--- src/rtl/com_to_fifo.sv ---
// UART receive path: deserialises 8N1 frames into data/CRC-8 byte pairs,
// verifies the CRC and pushes good data bytes into the receive FIFO.
module com_to_fifo #(
    parameter int CLKS_PER_BIT = 16,
    parameter int TIMEOUT_BITS = 20
) (
    input  logic       i_clk,
    input  logic       i_reset_n,
    input  logic       i_enable,
    input  logic       i_rx,
    input  logic       i_fifo_busy,
    input  logic       i_fifo_full,
    output logic       o_fifo_we,
    output logic [7:0] o_fifo_data,
    output logic [7:0] o_data_out,
    output logic [7:0] o_crc_out,
    output logic       o_crc_error,
    output logic       o_frame_error,
    output logic       o_overflow,
    output logic       o_isFinish,
    output logic       o_busy
);

    localparam int CNT_W      = $clog2(CLKS_PER_BIT + 1);
    localparam int TO_CYCLES  = TIMEOUT_BITS * CLKS_PER_BIT;
    localparam int TO_W       = $clog2(TO_CYCLES + 1);

    localparam logic [CNT_W-1:0] CNT_ONE  = CNT_W'(1);
    localparam logic [CNT_W-1:0] CNT_HALF = CNT_W'(CLKS_PER_BIT / 2);
    localparam logic [CNT_W-1:0] CNT_FULL = CNT_W'(CLKS_PER_BIT);
    localparam logic [TO_W-1:0]  TO_ONE   = TO_W'(1);
    localparam logic [TO_W-1:0]  TO_LAST  = TO_W'(TO_CYCLES - 1);

    typedef enum logic [2:0] {
        S_IDLE  = 3'd0,
        S_START = 3'd1,
        S_DATA  = 3'd2,
        S_STOP  = 3'd3,
        S_CHECK = 3'd4,
        S_WRITE = 3'd5,
        S_BREAK = 3'd6
    } state_t;

    // CRC-8, poly 0x07, init 0x00, MSB first; over a single byte the init is the byte itself
    function automatic logic [7:0] crc8(input logic [7:0] d);
        logic [7:0] c;
        c = d;
        for (int i = 0; i < 8; i++) begin
            c = c[7] ? ((c << 1) ^ 8'h07) : (c << 1);
        end
        return c;
    endfunction

    logic             r_rx_meta;
    logic             r_rx_sync;
    state_t           r_state;
    logic [CNT_W-1:0] r_bit_cnt;
    logic [2:0]       r_bit_idx;
    logic [7:0]       r_shift;
    logic             r_pending;
    logic [TO_W-1:0]  r_to_cnt;
    logic [7:0]       r_data_out;
    logic [7:0]       r_crc_out;
    logic [7:0]       r_fifo_data;

    state_t           w_state_next;
    logic [CNT_W-1:0] w_cnt_next;
    logic [2:0]       w_idx_next;
    logic [7:0]       w_shift_next;
    logic             w_pending_next;
    logic [TO_W-1:0]  w_to_next;
    logic [7:0]       w_dout_next;
    logic [7:0]       w_cout_next;
    logic             w_we;
    logic             w_crc_err;
    logic             w_frm_err;
    logic             w_ovf;
    logic             w_fin;
    logic             w_crc_match;
    logic             w_we_g;

    assign w_crc_match = (crc8(r_data_out) == r_shift);

    // Two-flop synchroniser for the asynchronous serial line, idle high
    always_ff @(posedge i_clk or negedge i_reset_n) begin
        if (!i_reset_n) begin
            r_rx_meta <= 1'b1;
            r_rx_sync <= 1'b1;
        end else begin
            r_rx_meta <= i_rx;
            r_rx_sync <= r_rx_meta;
        end
    end

    // Next-state and pulse decode for the receive/check/write sequence
    always_comb begin
        w_state_next   = r_state;
        w_cnt_next     = r_bit_cnt;
        w_idx_next     = r_bit_idx;
        w_shift_next   = r_shift;
        w_pending_next = r_pending;
        w_to_next      = r_to_cnt;
        w_dout_next    = r_data_out;
        w_cout_next    = r_crc_out;
        w_we           = 1'b0;
        w_crc_err      = 1'b0;
        w_frm_err      = 1'b0;
        w_ovf          = 1'b0;
        w_fin          = 1'b0;

        case (r_state)
            S_IDLE: begin
                if (r_pending && (r_to_cnt == TO_LAST)) begin
                    w_pending_next = 1'b0;
                    w_to_next      = '0;
                    w_fin          = 1'b1;
                end else if (r_pending) begin
                    w_to_next = r_to_cnt + TO_ONE;
                end else begin
                    w_to_next = '0;
                end
                if (!r_rx_sync) begin
                    w_state_next = S_START;
                    w_cnt_next   = CNT_ONE;
                end else begin
                    w_cnt_next = '0;
                end
            end
            S_START: begin
                if (r_bit_cnt == CNT_HALF) begin
                    w_cnt_next = CNT_ONE;
                    w_idx_next = 3'd0;
                    w_state_next = r_rx_sync ? S_IDLE : S_DATA;
                end else begin
                    w_cnt_next = r_bit_cnt + CNT_ONE;
                end
            end
            S_DATA: begin
                if (r_bit_cnt == CNT_FULL) begin
                    w_cnt_next   = CNT_ONE;
                    w_shift_next = {r_rx_sync, r_shift[7:1]};
                    w_idx_next   = r_bit_idx + 3'd1;
                    w_state_next = (r_bit_idx == 3'd7) ? S_STOP : S_DATA;
                end else begin
                    w_cnt_next = r_bit_cnt + CNT_ONE;
                end
            end
            S_STOP: begin
                if ((r_bit_cnt == CNT_FULL) && r_rx_sync) begin
                    w_state_next = S_CHECK;
                end else if (r_bit_cnt == CNT_FULL) begin
                    w_frm_err      = 1'b1;
                    w_fin          = 1'b1;
                    w_pending_next = 1'b0;
                    w_state_next   = S_BREAK;
                end else begin
                    w_cnt_next = r_bit_cnt + CNT_ONE;
                end
            end
            S_CHECK: begin
                w_cnt_next = '0;
                if (!r_pending) begin
                    w_dout_next    = r_shift;
                    w_pending_next = 1'b1;
                    w_to_next      = '0;
                    w_state_next   = S_IDLE;
                end else if (w_crc_match) begin
                    w_cout_next    = r_shift;
                    w_pending_next = 1'b0;
                    w_state_next   = S_WRITE;
                end else begin
                    w_cout_next    = r_shift;
                    w_pending_next = 1'b0;
                    w_crc_err      = 1'b1;
                    w_fin          = 1'b1;
                    w_state_next   = S_IDLE;
                end
            end
            S_WRITE: begin
                // Full has priority; a busy FIFO is given half a bit-time before the byte is dropped
                if (i_fifo_full) begin
                    w_ovf        = 1'b1;
                    w_fin        = 1'b1;
                    w_state_next = S_IDLE;
                end else if (!i_fifo_busy) begin
                    w_we         = 1'b1;
                    w_fin        = 1'b1;
                    w_state_next = S_IDLE;
                end else if (r_bit_cnt == CNT_HALF) begin
                    w_ovf        = 1'b1;
                    w_fin        = 1'b1;
                    w_state_next = S_IDLE;
                end else begin
                    w_cnt_next = r_bit_cnt + CNT_ONE;
                end
            end
            S_BREAK: begin
                w_state_next = r_rx_sync ? S_IDLE : S_BREAK;
            end
            default: begin
                w_state_next = S_IDLE;
            end
        endcase
    end

    // State, datapath and display registers; enable low parks the receiver
    always_ff @(posedge i_clk or negedge i_reset_n) begin
        if (!i_reset_n) begin
            r_state     <= S_IDLE;
            r_bit_cnt   <= '0;
            r_bit_idx   <= 3'd0;
            r_shift     <= 8'h00;
            r_pending   <= 1'b0;
            r_to_cnt    <= '0;
            r_data_out  <= 8'h00;
            r_crc_out   <= 8'h00;
            r_fifo_data <= 8'h00;
        end else if (!i_enable) begin
            r_state   <= S_IDLE;
            r_bit_cnt <= '0;
            r_pending <= 1'b0;
            r_to_cnt  <= '0;
        end else begin
            r_state    <= w_state_next;
            r_bit_cnt  <= w_cnt_next;
            r_bit_idx  <= w_idx_next;
            r_shift    <= w_shift_next;
            r_pending  <= w_pending_next;
            r_to_cnt   <= w_to_next;
            r_data_out <= w_dout_next;
            r_crc_out  <= w_cout_next;
            if (w_we_g) begin
                r_fifo_data <= r_data_out;
            end else begin
                r_fifo_data <= r_fifo_data;
            end
        end
    end

    assign w_we_g        = w_we & i_enable;
    assign o_fifo_we     = w_we_g;
    assign o_fifo_data   = w_we_g ? r_data_out : r_fifo_data;
    assign o_data_out    = r_data_out;
    assign o_crc_out     = r_crc_out;
    assign o_crc_error   = w_crc_err & i_enable;
    assign o_frame_error = w_frm_err & i_enable;
    assign o_overflow    = w_ovf & i_enable;
    assign o_isFinish    = w_fin & i_enable;
    assign o_busy        = (r_state != S_IDLE) | r_pending;

endmodule

--- config.mk ---
export PLATFORM = asap7
export DESIGN_NAME = com_to_fifo
export DESIGN_NICKNAME = d
export VERILOG_FILES = /design/src/rtl/com_to_fifo.sv
export SDC_FILE = /design/constraint.sdc
export NUM_CORES = 1
export LEC_CHECK = 0
export BUFFER_PORTS_ARGS = -buffer_cell BUFx2_ASAP7_75t_R
export CORE_MARGIN = 3
export CORE_UTILIZATION = 52
export CORNER = TC
export CTS_CLUSTER_DIAMETER = 8
export CTS_CLUSTER_SIZE = 30
export DETAILED_ROUTE_END_ITERATION = 8
export GPL_TIMING_DRIVEN = 0
export PLACE_DENSITY_LB_ADDON = 0.12
export SLEW_MARGIN = 20
export SYNTH_ARGS = -nofsm -noshare
export SYNTH_HDL_FRONTEND = slang
export SYNTH_SLANG_ARGS = --single-unit
--- constraint.sdc ---
# times in ps, capacitances in fF
create_clock -name i_clk -period 390 [get_ports i_clk]
set_input_delay 58.5 -clock i_clk [delete_from_list [all_inputs] [get_ports i_clk]]
set_output_delay 58.5 -clock i_clk [all_outputs]
set_load 2 [all_outputs]
### Word-level counts from Yosys, hierarchy flattened

Cells that the tools add are included.

| storage, ports and cells | value |
|---|---|
| flip-flop bits (word level) | 55 |
| input port bits | 6 |
| output and inout port bits | 30 |
| logic and storage cells | 135 |

| operators by class | value |
|---|---|
| $add $sub $neg | 3 |
| equality and inequality tests | 29 |
| multiplexer cells | 64 |
| bitwise gates (word level) | 15 |
| reductions and logical operators | 13 |

Operators by type and width:

| cell | number |
|---|---|
| $mux 3 | 21 |
| $mux 5 | 8 |
| $mux 9 | 4 |
| $ne 3x3->1 const B | 11 |
| $pmux 5 s6 | 1 |
| $not 3->3 | 8 |
| $mux 1 | 23 |
| $pmux 3 s7 | 1 |
| $pmux 9 s2 | 1 |
| $eq 3x3->1 const B | 4 |
| $add 9x1->9 const B | 1 |
| $eq 9x9->1 const B | 1 |
| $reduce_and 3->1 | 3 |
| $eq 8x8->1 | 1 |
| $mux 8 | 1 |
| $reduce_and 4->1 | 2 |
| $ne 7x1->1 const B | 1 |
| $eq 3x2->1 const B | 2 |
| $pmux 3 s2 | 1 |
| $reduce_and 6->1 | 1 |
| $add 5x1->5 const B | 1 |
| $and 1x1->1 | 5 |
| $eq 5x4->1 const B | 1 |
| $eq 5x5->1 const B | 1 |
| 18 further kinds | 20 |

### Depth between registers and ports, before layout

Gate-level depths: netlist of the first run.

| depth | value |
|---|---|
| word-level depth | 21 |
| mapped depth | 9 |
| gate-level depth less buffers | 6 |

### Worst setup path before layout of the first run

OpenSTA, ideal clock, no wires.

| timing path | value |
|---|---|
| kind | register -> output |
| start point | register r_state[2] |
| end point | output port o_fifo_data[1] |
| data arrival time | 270.9 ps |
| data required time | 331.5 ps |
| path slack | 60.6 ps |
| stages on the path, launching flop included | 10 |
| path buffers | 3 |
| cell sequence | DFFASRHQNx1 BUFx6f INVx1 AND3x2 NAND2x1 OR3x1 BUFx3 BUFx4f NAND2x1 OA21x2 |

| between the ends | value |
|---|---|
| word-level cells in the longest chain between the ends | 4 |

Ends and longest elaborated chain:

| what | RTL line | RTL |
|---|---|---|
| start: declaration | 56 | `state_t r_state;` |
| start signal: assignment | 224 | `r_state <= w_state_next;` |
| $eq 3x3->1 | 111 | `case (r_state)` |
| $mux 1 | 111 |  |
| $and 1x1->1 | 240 | `assign w_we_g = w_we & i_enable;` |
| $mux 8 | n/a |  |
| end: declaration | 14 | `output logic [7:0] o_fifo_data,` |

Every way passes these cells.

### Worst setup path after layout of the first run

| timing path | value |
|---|---|
| start point | register r_data_out[4] (netlist: o_data_out[4]) |
| end point | output port o_isFinish |

| between the ends | value |
|---|---|
| word-level cells in the longest chain between the ends | 10 |

Ends and longest elaborated chain:

| what | RTL line | RTL |
|---|---|---|
| start: declaration | 62 | `logic [7:0] r_data_out;` |
| start signal: assignment | 230 | `r_data_out <= w_dout_next;` |
| $mux 3 * | 49 | `c = c[7] ? ((c << 1) ^ 8'h07) : (c << 1);` |
| $not 3->3 (no line) | n/a |  |
| $mux 3 | 49 |  |
| $not 3->3 (no line) | n/a |  |
| $mux 3 | 49 |  |
| $eq 8x8->1 * | 82 | `assign w_crc_match = (crc8(r_data_out) == r_shift);` |
| $mux 1 * | 167 | `end else if (w_crc_match) begin` |
| $mux 1 * | 162 | `if (!r_pending) begin` |
| $pmux 1 s4 * | 111 |  |
| $and 1x1->1 * | 248 | `assign o_isFinish = w_fin & i_enable;` |
| end: declaration | 20 | `output logic o_isFinish,` |

Mark *: on every way between the ends. The rest lies on a longest branch, timed or not.

==> results_dict.tcl, run 1 <==
set metrics [dict create \
    status "complete, but fails checks" \
    failed_checks "setup timing" \
    synthTopCellsByArea "DFFASRHQNx1, OA21x2, NAND2x1, AND2x2, XOR2x2" \
    grt_max_degree 56 \
    cts_buffers 5 \
    worst-path-max-fanout 4 \
    ys_seq_area_frac 0.4183 \
    critical_path.max_stage_delay_ps 87 \
    cts_buffer_depth 2 \
    layout_min_cycle_time_ps 419.1 \
    synth.distinct_cells 44 \
    drv_slew 0 \
    critPathBufInv 1 \
    n_fill_cell 473 \
    drc 0 \
    num_antenna_cells 0 \
    crit_top_cell "AO21x1" \
    grt_pass1_vias 3287 \
    ys.flop_type "DFFASRHQNx1" \
    yosysTopAreaCell "DFFASRHQNx1" \
    hold_class "primary input to asynchronous set/reset pin" \
    cts_tree "built" \
    yosys_warnings 1 \
    slowest_stage "DFFASRHQNx1" \
    critPathRequiredTime_ps 332 \
    final_cell_mix "DFFASRHQNx1, TIEHIx1, OA21x2" \
    groute.usage.overall 0.04874 \
    io-pin-count 36 \
    die-height_um 15.79 \
    clock_latency_ps 65 \
    path_cells "XOR2x2 -> XNOR2x2 -> AO21x1 -> OR3x2 -> OA21x2 -> AO21x1 -> BUFx3" \
    clock_sinks 55 \
    syn_area_per_cell_um2 0.1420 \
    path_class "flip-flop to output pin" \
    die_area_um2 249.3 \
    synthArstFlopShare 1.000 \
    end_kind "output pin" \
    drt-total-wl_um 1011 \
    viasPerCell 6.566 \
    cp-start-kind "flip-flop" \
    gp_congestion 0.5351 \
    synth_area_um2 49.85 \
    nets 484 \
    ys_seq_elements 55 \
    dp.cells 509 \
    grt_pass1_wl_um 1624 \
    period_share 1.075 \
    syn_inst 351 \
    worstMarginPinSlew_ps 64.96 \
    rsz0062_at_grt "true" \
    root_buffer "BUFx2" \
    dp.final_hpwl_um 733.4 \
    drive_gt1_frac 0.4363 \
    cap_violations 0 \
    drt_pass1_iterations 3 \
    io_buffer_count 34 \
    final_cells 549 \
    rows 35 \
    wl_per_cell_um 1.842 \
    report.final.hold_viol_count 0 \
    fmax_mhz 2386 \
    fin_ws_ps -29.10 \
    cpLargestDelayFamily "flip-flops" \
    worstPathArrival_ps 361 \
    postPlaceCellArea_um2 56.73 \
    grt-ovfl-total 0 \
    ir_drop_mv 3.529 \
    htreeDepth 2 \
    coreArea_um2 91.85 \
    dr_total_vias 3605 \
    clock_skew_ps 9.633 \
    die_w_um 15.79 \
    finalSetupViolCount 9 \
    syn_to_final_growth_pct 26.38 \
    clk_pin_slew_ps 60 \
    ant_nets 0 \
    p_per_area_nw_per_um2 9300 \
    start_util 0.5427 \
    relSlewSlack 0.7970 \
    final_area_um2 63.00 \
    drt-initial-drc-count 58 \
    leakagePower_nw 57.85 \
    synth.top_cell.area_share 0.4183 \
]
cell type report:
| class | count | area, µm² | share of cell area |
|---|---|---|---|
| clock buffers | 5 | 0.3645 | 0.005786 |
| plain buffers | 21 | 2.522 | 0.04004 |
| inverters | 33 | 1.589 | 0.02523 |
| repair buffers | 66 | 6.619 | 0.1051 |
| tie cells | 55 | 2.406 | 0.03819 |
| flip-flops and latches | 55 | 20.85 | 0.3309 |
| multi-input cells | 241 | 25.88 | 0.4108 |
| clock inverters | 3 | 0.7290 | 0.01157 |
| well taps | 70 | 2.041 | 0.03240 |
cell usage after synthesis (3+ instances only):
master       count
DFFASRHQNx1     55
OA21x2          45
NAND2x1         35
INVx1           30
AND2x2          20
AND3x1          18
OR3x1           17
AO21x1          15
NOR2x1          12
BUFx2           10
OR2x2           10
XOR2x2          10
AOI21x1          9
OAI21x1          6
XNOR2x2          6
BUFx3            4
OR4x1            4
XNOR2x1          4
BUFx6f           3
INVx2            3
OAI22x1          3
OR5x1            3
logic make-up (layout without fill, tap and decap cells):
family,Yosys count,after routing,share of synthesized area
AOI/OAI and AO/OA,87,87,0.1904
xor gates and xnor gates,20,20,0.06552
buffers and inverters,54,128,0.07195
DFF,55,55,0.4183
other,1,55,0.0008774
and+or+nand+nor,134,134,0.2530
report_power, final:
part	leakage, nW	total, mW	internal, mW	switching (mW)
Clock	0.728	0.0790	0.0189	0.0601
Sequential	9.19	0.172	0.151	0.0212
Combinational	47.9	0.335	0.176	0.159
per-stage QoR:
step / power, mW / setup slack [ps] / TNS, ps / util / hold WS, ps
after global routing: 0.6088 / -35.88 / -185.7 / 0.6859 / 9.380
after detailed placement: 0.4922 / 19.13 / 0 / 0.6176 / 49.48
final: 0.5859 / -29.10 / -93.24 / 0.6859 / 12.86
after global placement: 0.4885 / 20.34 / 0 / 0.6176 / 47.06
after floorplan: 0.4454 / 60.56 / 0 / - / 31.83
after CTS: 0.5819 / -28.20 / -52.03 / 0.6595 / 1.908
worst paths after layout:
check	startpoint	end	slack, ps	cells past startpoint
worst max register to register	r_state[0]	r_to_cnt[8]	69	8
worst min-delay path	i_reset_n	r_bit_cnt[1]	13	3
worst max-delay path	o_data_out[4]	o_isFinish	-29	7
max in group asynchronous	i_reset_n	r_rx_meta	277	5
min in group i_clk	i_rx	r_rx_meta	20	3
worst min register to register	r_rx_meta	r_rx_sync	47	1
flip-flops by register name, indices dropped and copies added (netlist names):
name	flops
r_pending	1
r_bit_cnt	5
r_rx_sync	1
r_fifo_data	8
r_shift	8
r_state	3
o_crc_out	8
r_to_cnt	9
r_rx_meta	1
r_bit_idx	3
o_data_out	8
per-layer routing:
| layer | vias to the layer above | wire length (µm) | part of all wire | track usage |
|---|---|---|---|---|
| M1 | 1364 | - | - | - |
| M6 | 0 | 0 | 0 | 0 |
| M7 | - | 0 | 0 | 0 |
| M5 | 0 | 24 | 0.024 | 0.009133 |
| M3 | 193 | 501 | 0.50 | 0.09670 |
| M4 | 24 | 105 | 0.10 | 0.02035 |
| M2 | 2024 | 381 | 0.38 | 0.1104 |
worst register-to-register path: stages (launching register included):
cell and delay (ps):
DFFASRHQNx1 68, BUFx6f 22, BUFx3 25, NAND2x2 16
OA21x2 36, OR3x1 46, OR3x1 38, XOR2x2 36
AND2x2 19
what timing repair did:
item	in CTS	in global routing
pin swaps	7	2
gates cloned	1	1
setup buffers	11	12
gates resized for setup	38	6
setup endpoints to repair	11	11
endpoints found under the hold margin	1	10
hold buffers	1	4
Power figures use the tool's default switching activity.
==> run 2, diff against run 1 <==
ABC_AREA = 1   (was unset)
CTS_BUF_LIST = BUFx8_ASAP7_75t_R BUFx16f_ASAP7_75t_R   (was unset)
GPL_ROUTABILITY_DRIVEN = 0   (was unset)
==> run 2 against run 1 <==
Against the previous run:
- the run now ends clean
- worst hold slack got worse by 6.1 ps
- total power increased by 3.8%
- worst setup slack better by 42 ps
- global-route usage fell by 0.22 points
- clock power increased by 44%
- critical path depth rose by 1
- via count decreased by 4.7%
- routed wire length shrank 4.7%
- final area is 3.5% lower
- first-iteration DRC count decreased by 8.6%
- final cell count is 1.3% higher
- sequential cell count stayed put
- critical endpoint is now o_crc_error
==> results_dict.tcl, run 2 <==
set metrics [dict create \
    worst-path-max-fanout 5 \
    num_antenna_cells 0 \
    yosysTopAreaCell "DFFASRHQNx1" \
    drive_gt1_frac 0.2531 \
    syn_to_final_growth_pct 20.49 \
    finalSetupViolCount 0 \
    clock_sinks 55 \
    pre_cts_slack_ps 17.05 \
    root_buffer "BUFx8" \
    worstMarginPinSlew_ps 81.12 \
    cts_buffers 5 \
    wl_per_cell_um 1.732 \
    synthArstFlopShare 1.000 \
    clk_pin_slew_ps 22 \
    synth.distinct_cells 35 \
    relSlewSlack 0.7465 \
    swShare 0.4285 \
    period_share 0.9658 \
    nets 491 \
    p_per_area_nw_per_um2 10000 \
    end_kind "output pin" \
    syn_area_per_cell_um2 0.1345 \
    synth_area_um2 50.45 \
    ant_nets 0 \
    drc 0 \
    power_frac_seq 0.287 \
    die_area_um2 251.2 \
    critPathRequiredTime_ps 332 \
    syn_inst 375 \
    internal_power_mw 0.3473 \
    synthTopCellsByArea "DFFASRHQNx1, NOR2x1, AO21x1, NAND2x1, OAI21x1" \
    largest_reg_flops 9 \
    drt-initial-drc-count 53 \
    report.final.hold_viol_count 0 \
    holdWs_ps 6.753 \
    dp.final_hpwl_um 766.7 \
    ir_drop_mv 3.193 \
    drt_pass1_iterations 4 \
    synth_commonest_cells "DFFASRHQNx1, NOR2x1, INVx1" \
    hold_class "primary input to flip-flop" \
    clock_skew_ps 4.486 \
    layout_min_cycle_time_ps 376.6 \
    fin_ws_ps 13.35 \
    ys_seq_elements 55 \
    worstPathArrival_ps 318 \
    grt_pass1_vias 3166 \
    viasPerCell 6.180 \
    drt-total-wl_um 963 \
    ys_seq_area_frac 0.4133 \
    drv_slew 0 \
    path_class "flip-flop to output pin" \
    grt_max_degree 56 \
    cts_buffer_depth 2 \
    cts_tree "built" \
    die-height_um 15.85 \
    io-pin-count 36 \
    n_fill_cell 508 \
    clock_latency_ps 52 \
    rsz0062_at_grt "false" \
    largest-register "r_to_cnt" \
    finalSetupTns_ps 0 \
    cap_violations 0 \
    combPwrFrac 0.526 \
    dr_total_vias 3436 \
    yosys_warnings 1 \
    io_buffer_count 35 \
    ys.flop_type "DFFASRHQNx1" \
    grt-ovfl-total 0 \
    die_w_um 15.85 \
    status "completed" \
    rows 35 \
    leakagePower_nw 52.71 \
    coreArea_um2 92.36 \
    groute.usage.overall 0.04658 \
    htreeDepth 2 \
    grt_pass1_wl_um 1542 \
    start_util 0.5462 \
    p_sw_mw 0.2605 \
    power_frac_clock 0.187 \
    cp-start-kind "flip-flop" \
    synth.top_cell.area_share 0.4133 \
    final_cell_mix "DFFASRHQNx1, TIEHIx1, INVx1" \
    fmax_mhz 2655 \
]
==> run 2: through the flow <==
stage,total power [mW],instances,utilization,area [µm²]
final,0.6079,556,0.6581,60.78
after global routing,0.6332,556,0.6581,60.78
after global placement,0.4735,534,0.6215,57.40
after detailed placement,0.4768,534,0.6215,57.40
after CTS,0.5962,546,0.6429,59.38
after floorplan,0.4363,429,-,52.81
==> run 2: power by group through the flow <==
stage,Combinational [mW],Sequential (mW),Clock (mW)
5_1_grt,0.337,0.176,0.120
3_5_place_dp,0.295,0.182,0
2_1_floorplan,0.258,0.178,0
3_3_place_gp,0.292,0.181,0
4_1_cts,0.306,0.175,0.116
6_report,0.320,0.175,0.114
==> run 2: final cells by class <==
cell class	instances	area [µm²]	share of cell area
tie	55	2.406	0.03958
tap	70	2.041	0.03358
inverter	59	2.726	0.04485
clock inverter	3	0.5540	0.009115
multi-input combinational	249	25.98	0.4274
buffer	10	1.035	0.01703
clock buffer	5	0.8748	0.01439
timing repair buffer	50	4.316	0.07100
sequential	55	20.85	0.3430
==> run 2: logic make-up after synthesis <==
kind of cell    share of synthesized area
simple gates                       0.2740
xor+xnor                          0.06069
compound gates                     0.1780
flops                              0.4133
other cells                     0.0008671
buf+inv                           0.07312
==> run 2: worst max-delay path, cell delays in order, from the launching register on <==
cell and delay (ps):
DFFASRHQNx1 80, XOR2x2 44, XOR2x2 42, NOR2x1 14, OAI21x1 17, NAND2x1 15
NOR2x2 16, NOR2x1 14, BUFx3 23
==> run 2: timing repair <==
action / in CTS / in global routing
setup buffers: 5 / 8
endpoints found under the hold margin: 0 / 0
endpoints found under the setup margin: 11 / 8
hold buffers: 0 / 0
gates resized for setup: 2 / 6
pin swaps: 0 / 7
==> run 2: final timing paths <==
check	from	slack (ps)	depth (start not counted)	end
max in group asynchronous	i_reset_n	260	3	r_rx_meta
setup / recovery	o_data_out[6]	13	8	o_crc_error
hold reg to reg	r_rx_meta	47	1	r_rx_sync
setup reg to reg	r_state[0]	83	9	r_to_cnt[8]
min in group asynchronous	i_reset_n	12	1	r_state[2]
hold / removal	i_rx	7	1	r_rx_meta
==> run 2: metal layers <==
layer / track usage / up-vias / wire length, µm
M7: 0 / - / 0
M6: 0 / 0 / 0
M5: 0.008492 / 0 / 19
M4: 0.01656 / 25 / 88
M3: 0.09270 / 152 / 461
M2: 0.1076 / 1905 / 393
M1: - / 1354 / -
==> run 3, diff against run 2 <==
GPL_TIMING_DRIVEN = unset   (was 0)
==> run 3 against run 2 <==
Against the previous run:
- combinational power down 2%
- worst hold slack better by 1.2 ps
- non-clock buffer count down 12
- maximum frequency down 0.46%
- sequential cell count unchanged
- die area unchanged
- critical path depth up 1
- sequential power about the same
- sequential share of layout area up 0.99 points
- global-route usage about the same
- routed wire length down 1.1%
- critical path type unchanged
- largest cell class unchanged
==> results_dict.tcl, run 3 (synthesized netlist as in run 2, its figures left out) <==
set metrics [dict create \
    status "completed" \
    ant_nets 0 \
    m2_usage 0.1142 \
    grt_max_degree 41 \
    drv_slew 0 \
    critPathRequiredTime_ps 332 \
    period_share 0.9703 \
    worstPathArrival_ps 320 \
    cp-start-kind "flip-flop" \
    coreArea_um2 92.36 \
    dp.final_hpwl_um 755.5 \
    worstMarginPinSlew_ps 185.7 \
    p_per_area_nw_per_um2 10170 \
    clock_latency_ps 51 \
    drt-initial-drc-count 94 \
    die_w_um 15.85 \
    final_cell_mix "NOR2x1, DFFASRHQNx1, TIEHIx1" \
    nets 479 \
    multi_input_area_um2 25.86 \
    clk_pin_slew_ps 21 \
    wl_per_cell_um 1.750 \
    clock_skew_ps 3.948 \
    drc 0 \
    relSlewSlack 0.4197 \
    grtUsagem3 0.08673 \
    die_area_um2 251.2 \
    grt_util_m4 0.01467 \
    path_class "flip-flop to output pin" \
    viasPerCell 6.182 \
    hold_class "primary input to flip-flop" \
    end_kind "output pin" \
    start_util 0.5462 \
    critPathBufInv 1 \
    final_area_um2 59.08 \
    cts_hold_buf 0 \
    holdWs_ps 7.910 \
    ir_drop_mv 3.633 \
    clock_sinks 55 \
    n_fill_cell 522 \
    largest-register "r_to_cnt" \
    seq_area_um2 20.85 \
    rows 35 \
    io_buffer_count 35 \
    root_buffer "BUFx8" \
    grt-ovfl-total 0 \
    drt-total-wl_um 952 \
    drive_gt1_frac 0.2300 \
    worst-path-max-fanout 5 \
    leakagePower_nw 48.99 \
    largest_reg_flops 9 \
    slowest_stage "DFFASRHQNx1" \
    layout_min_cycle_time_ps 378.4 \
    cts_buffers 5 \
    finalSetupViolCount 0 \
    grt_busiest_layer "M2" \
    rsz0062_at_grt "true" \
    syn_to_final_growth_pct 17.11 \
    fmax_mhz 2643 \
    grt_pass1_vias 2977 \
    num_antenna_cells 0 \
    dr_total_vias 3363 \
    report.final.hold_viol_count 0 \
    crit_top_cell "NOR2x1" \
    postPlaceCellArea_um2 56.96 \
    cpLargestDelayFamily "simple AND/OR/NAND/NOR gates" \
    die-height_um 15.85 \
    grt_pass1_wl_um 1536 \
    cap_violations 0 \
    critical_path.max_stage_delay_ps 80 \
    drt_pass1_iterations 2 \
    io-pin-count 36 \
    cts_tree "built" \
    cts_buffer_depth 2 \
    htreeDepth 2 \
    path_cells "XNOR2x2 -> NOR2x1 -> NOR2x1 -> NOR2x1 -> OAI21x1 -> NAND2x1 -> NOR2x2 -> OAI21x1 -> BUFx2" \
    groute.usage.overall 0.04639 \
]
[run 3: cell count changes in the layout (fill, tap and decap cells not counted)]
cell / delta
BUFx3: -7
INVx6: -1
CKINVDCx5p33: +1
BUFx12: -1
NOR2x2: -2
INVx5: +1
BUFx12f: -1
CKINVDCx8: -1
NOR2x1: +2
BUFx4f: +1
BUFx6f: -4
[run 3: report_power, final]
| group | internal [mW] | switching, mW | total [mW] | leakage [nW] |
|---|---|---|---|---|
| Sequential | 0.153 | 0.0226 | 0.175 | 9.99 |
| Combinational | 0.140 | 0.174 | 0.314 | 37.4 |
| Clock | 0.0495 | 0.0621 | 0.112 | 1.62 |
[run 3: worst register-to-register path, stage delays in order (launching register included)]
cell	delay, ps
DFFASRHQNx1	91
INVx4	27
AND3x4	35
INVx3	11
NOR2x2	15
NOR2x2	22
AND2x4	30
NAND2x2	15
NOR2x2	16
XOR2x1	31
NOR2x2	11
[run 3: layout make-up]
class / instances / area share
multi-input combinational: 249 / 0.4378
tie: 55 / 0.04072
clock inverter: 3 / 0.009131
inverter: 59 / 0.04615
sequential: 55 / 0.3529
timing repair buffer: 48 / 0.06392
clock buffer: 5 / 0.01481
tap: 70 / 0.03455
[run 3: path summary, 6_finish.rpt]
kind	endpoint	slack [ps]	cells past startpoint	start
min in group asynchronous	r_bit_idx[0]	36	1	i_reset_n
max in group asynchronous	r_bit_cnt[4]	257	2	i_reset_n
setup / recovery	o_isFinish	12	9	o_data_out[6]
hold / removal	r_rx_meta	8	1	i_rx
setup reg to reg	r_to_cnt[8]	70	10	r_state[2]
hold reg to reg	r_rx_sync	44	1	r_rx_meta
[run 3: through the flow]
step	worst slack (ps)	instances	setup TNS (ps)	util	power (mW)
after global placement	56.56	529	0	0.6167	0.4746
after global routing	-1.554	544	-1.554	0.6396	0.6256
final	11.60	544	0	0.6396	0.6011
after detailed placement	52.41	529	0	0.6167	0.4775
after floorplan	66.52	429	0	-	0.4363
after CTS	2.913	541	0	0.6358	0.5927
[run 3: layer usage]
| layer | vias up | routed length [µm] |
|---|---|---|
| M7 | - | 0 |
| M6 | 0 | 0 |
| M5 | 0 | 23 |
| M4 | 31 | 85 |
| M3 | 156 | 436 |
| M2 | 1845 | 406 |
| M1 | 1331 | - |
[run 3: repair_timing]
action | 4_1_cts | 5_1_grt
setup buffers | 4 | 3
endpoints found under the setup margin | 5 | 8
gates resized for setup | 0 | 1
cloned | 0 | 0
pin swaps | 0 | 3
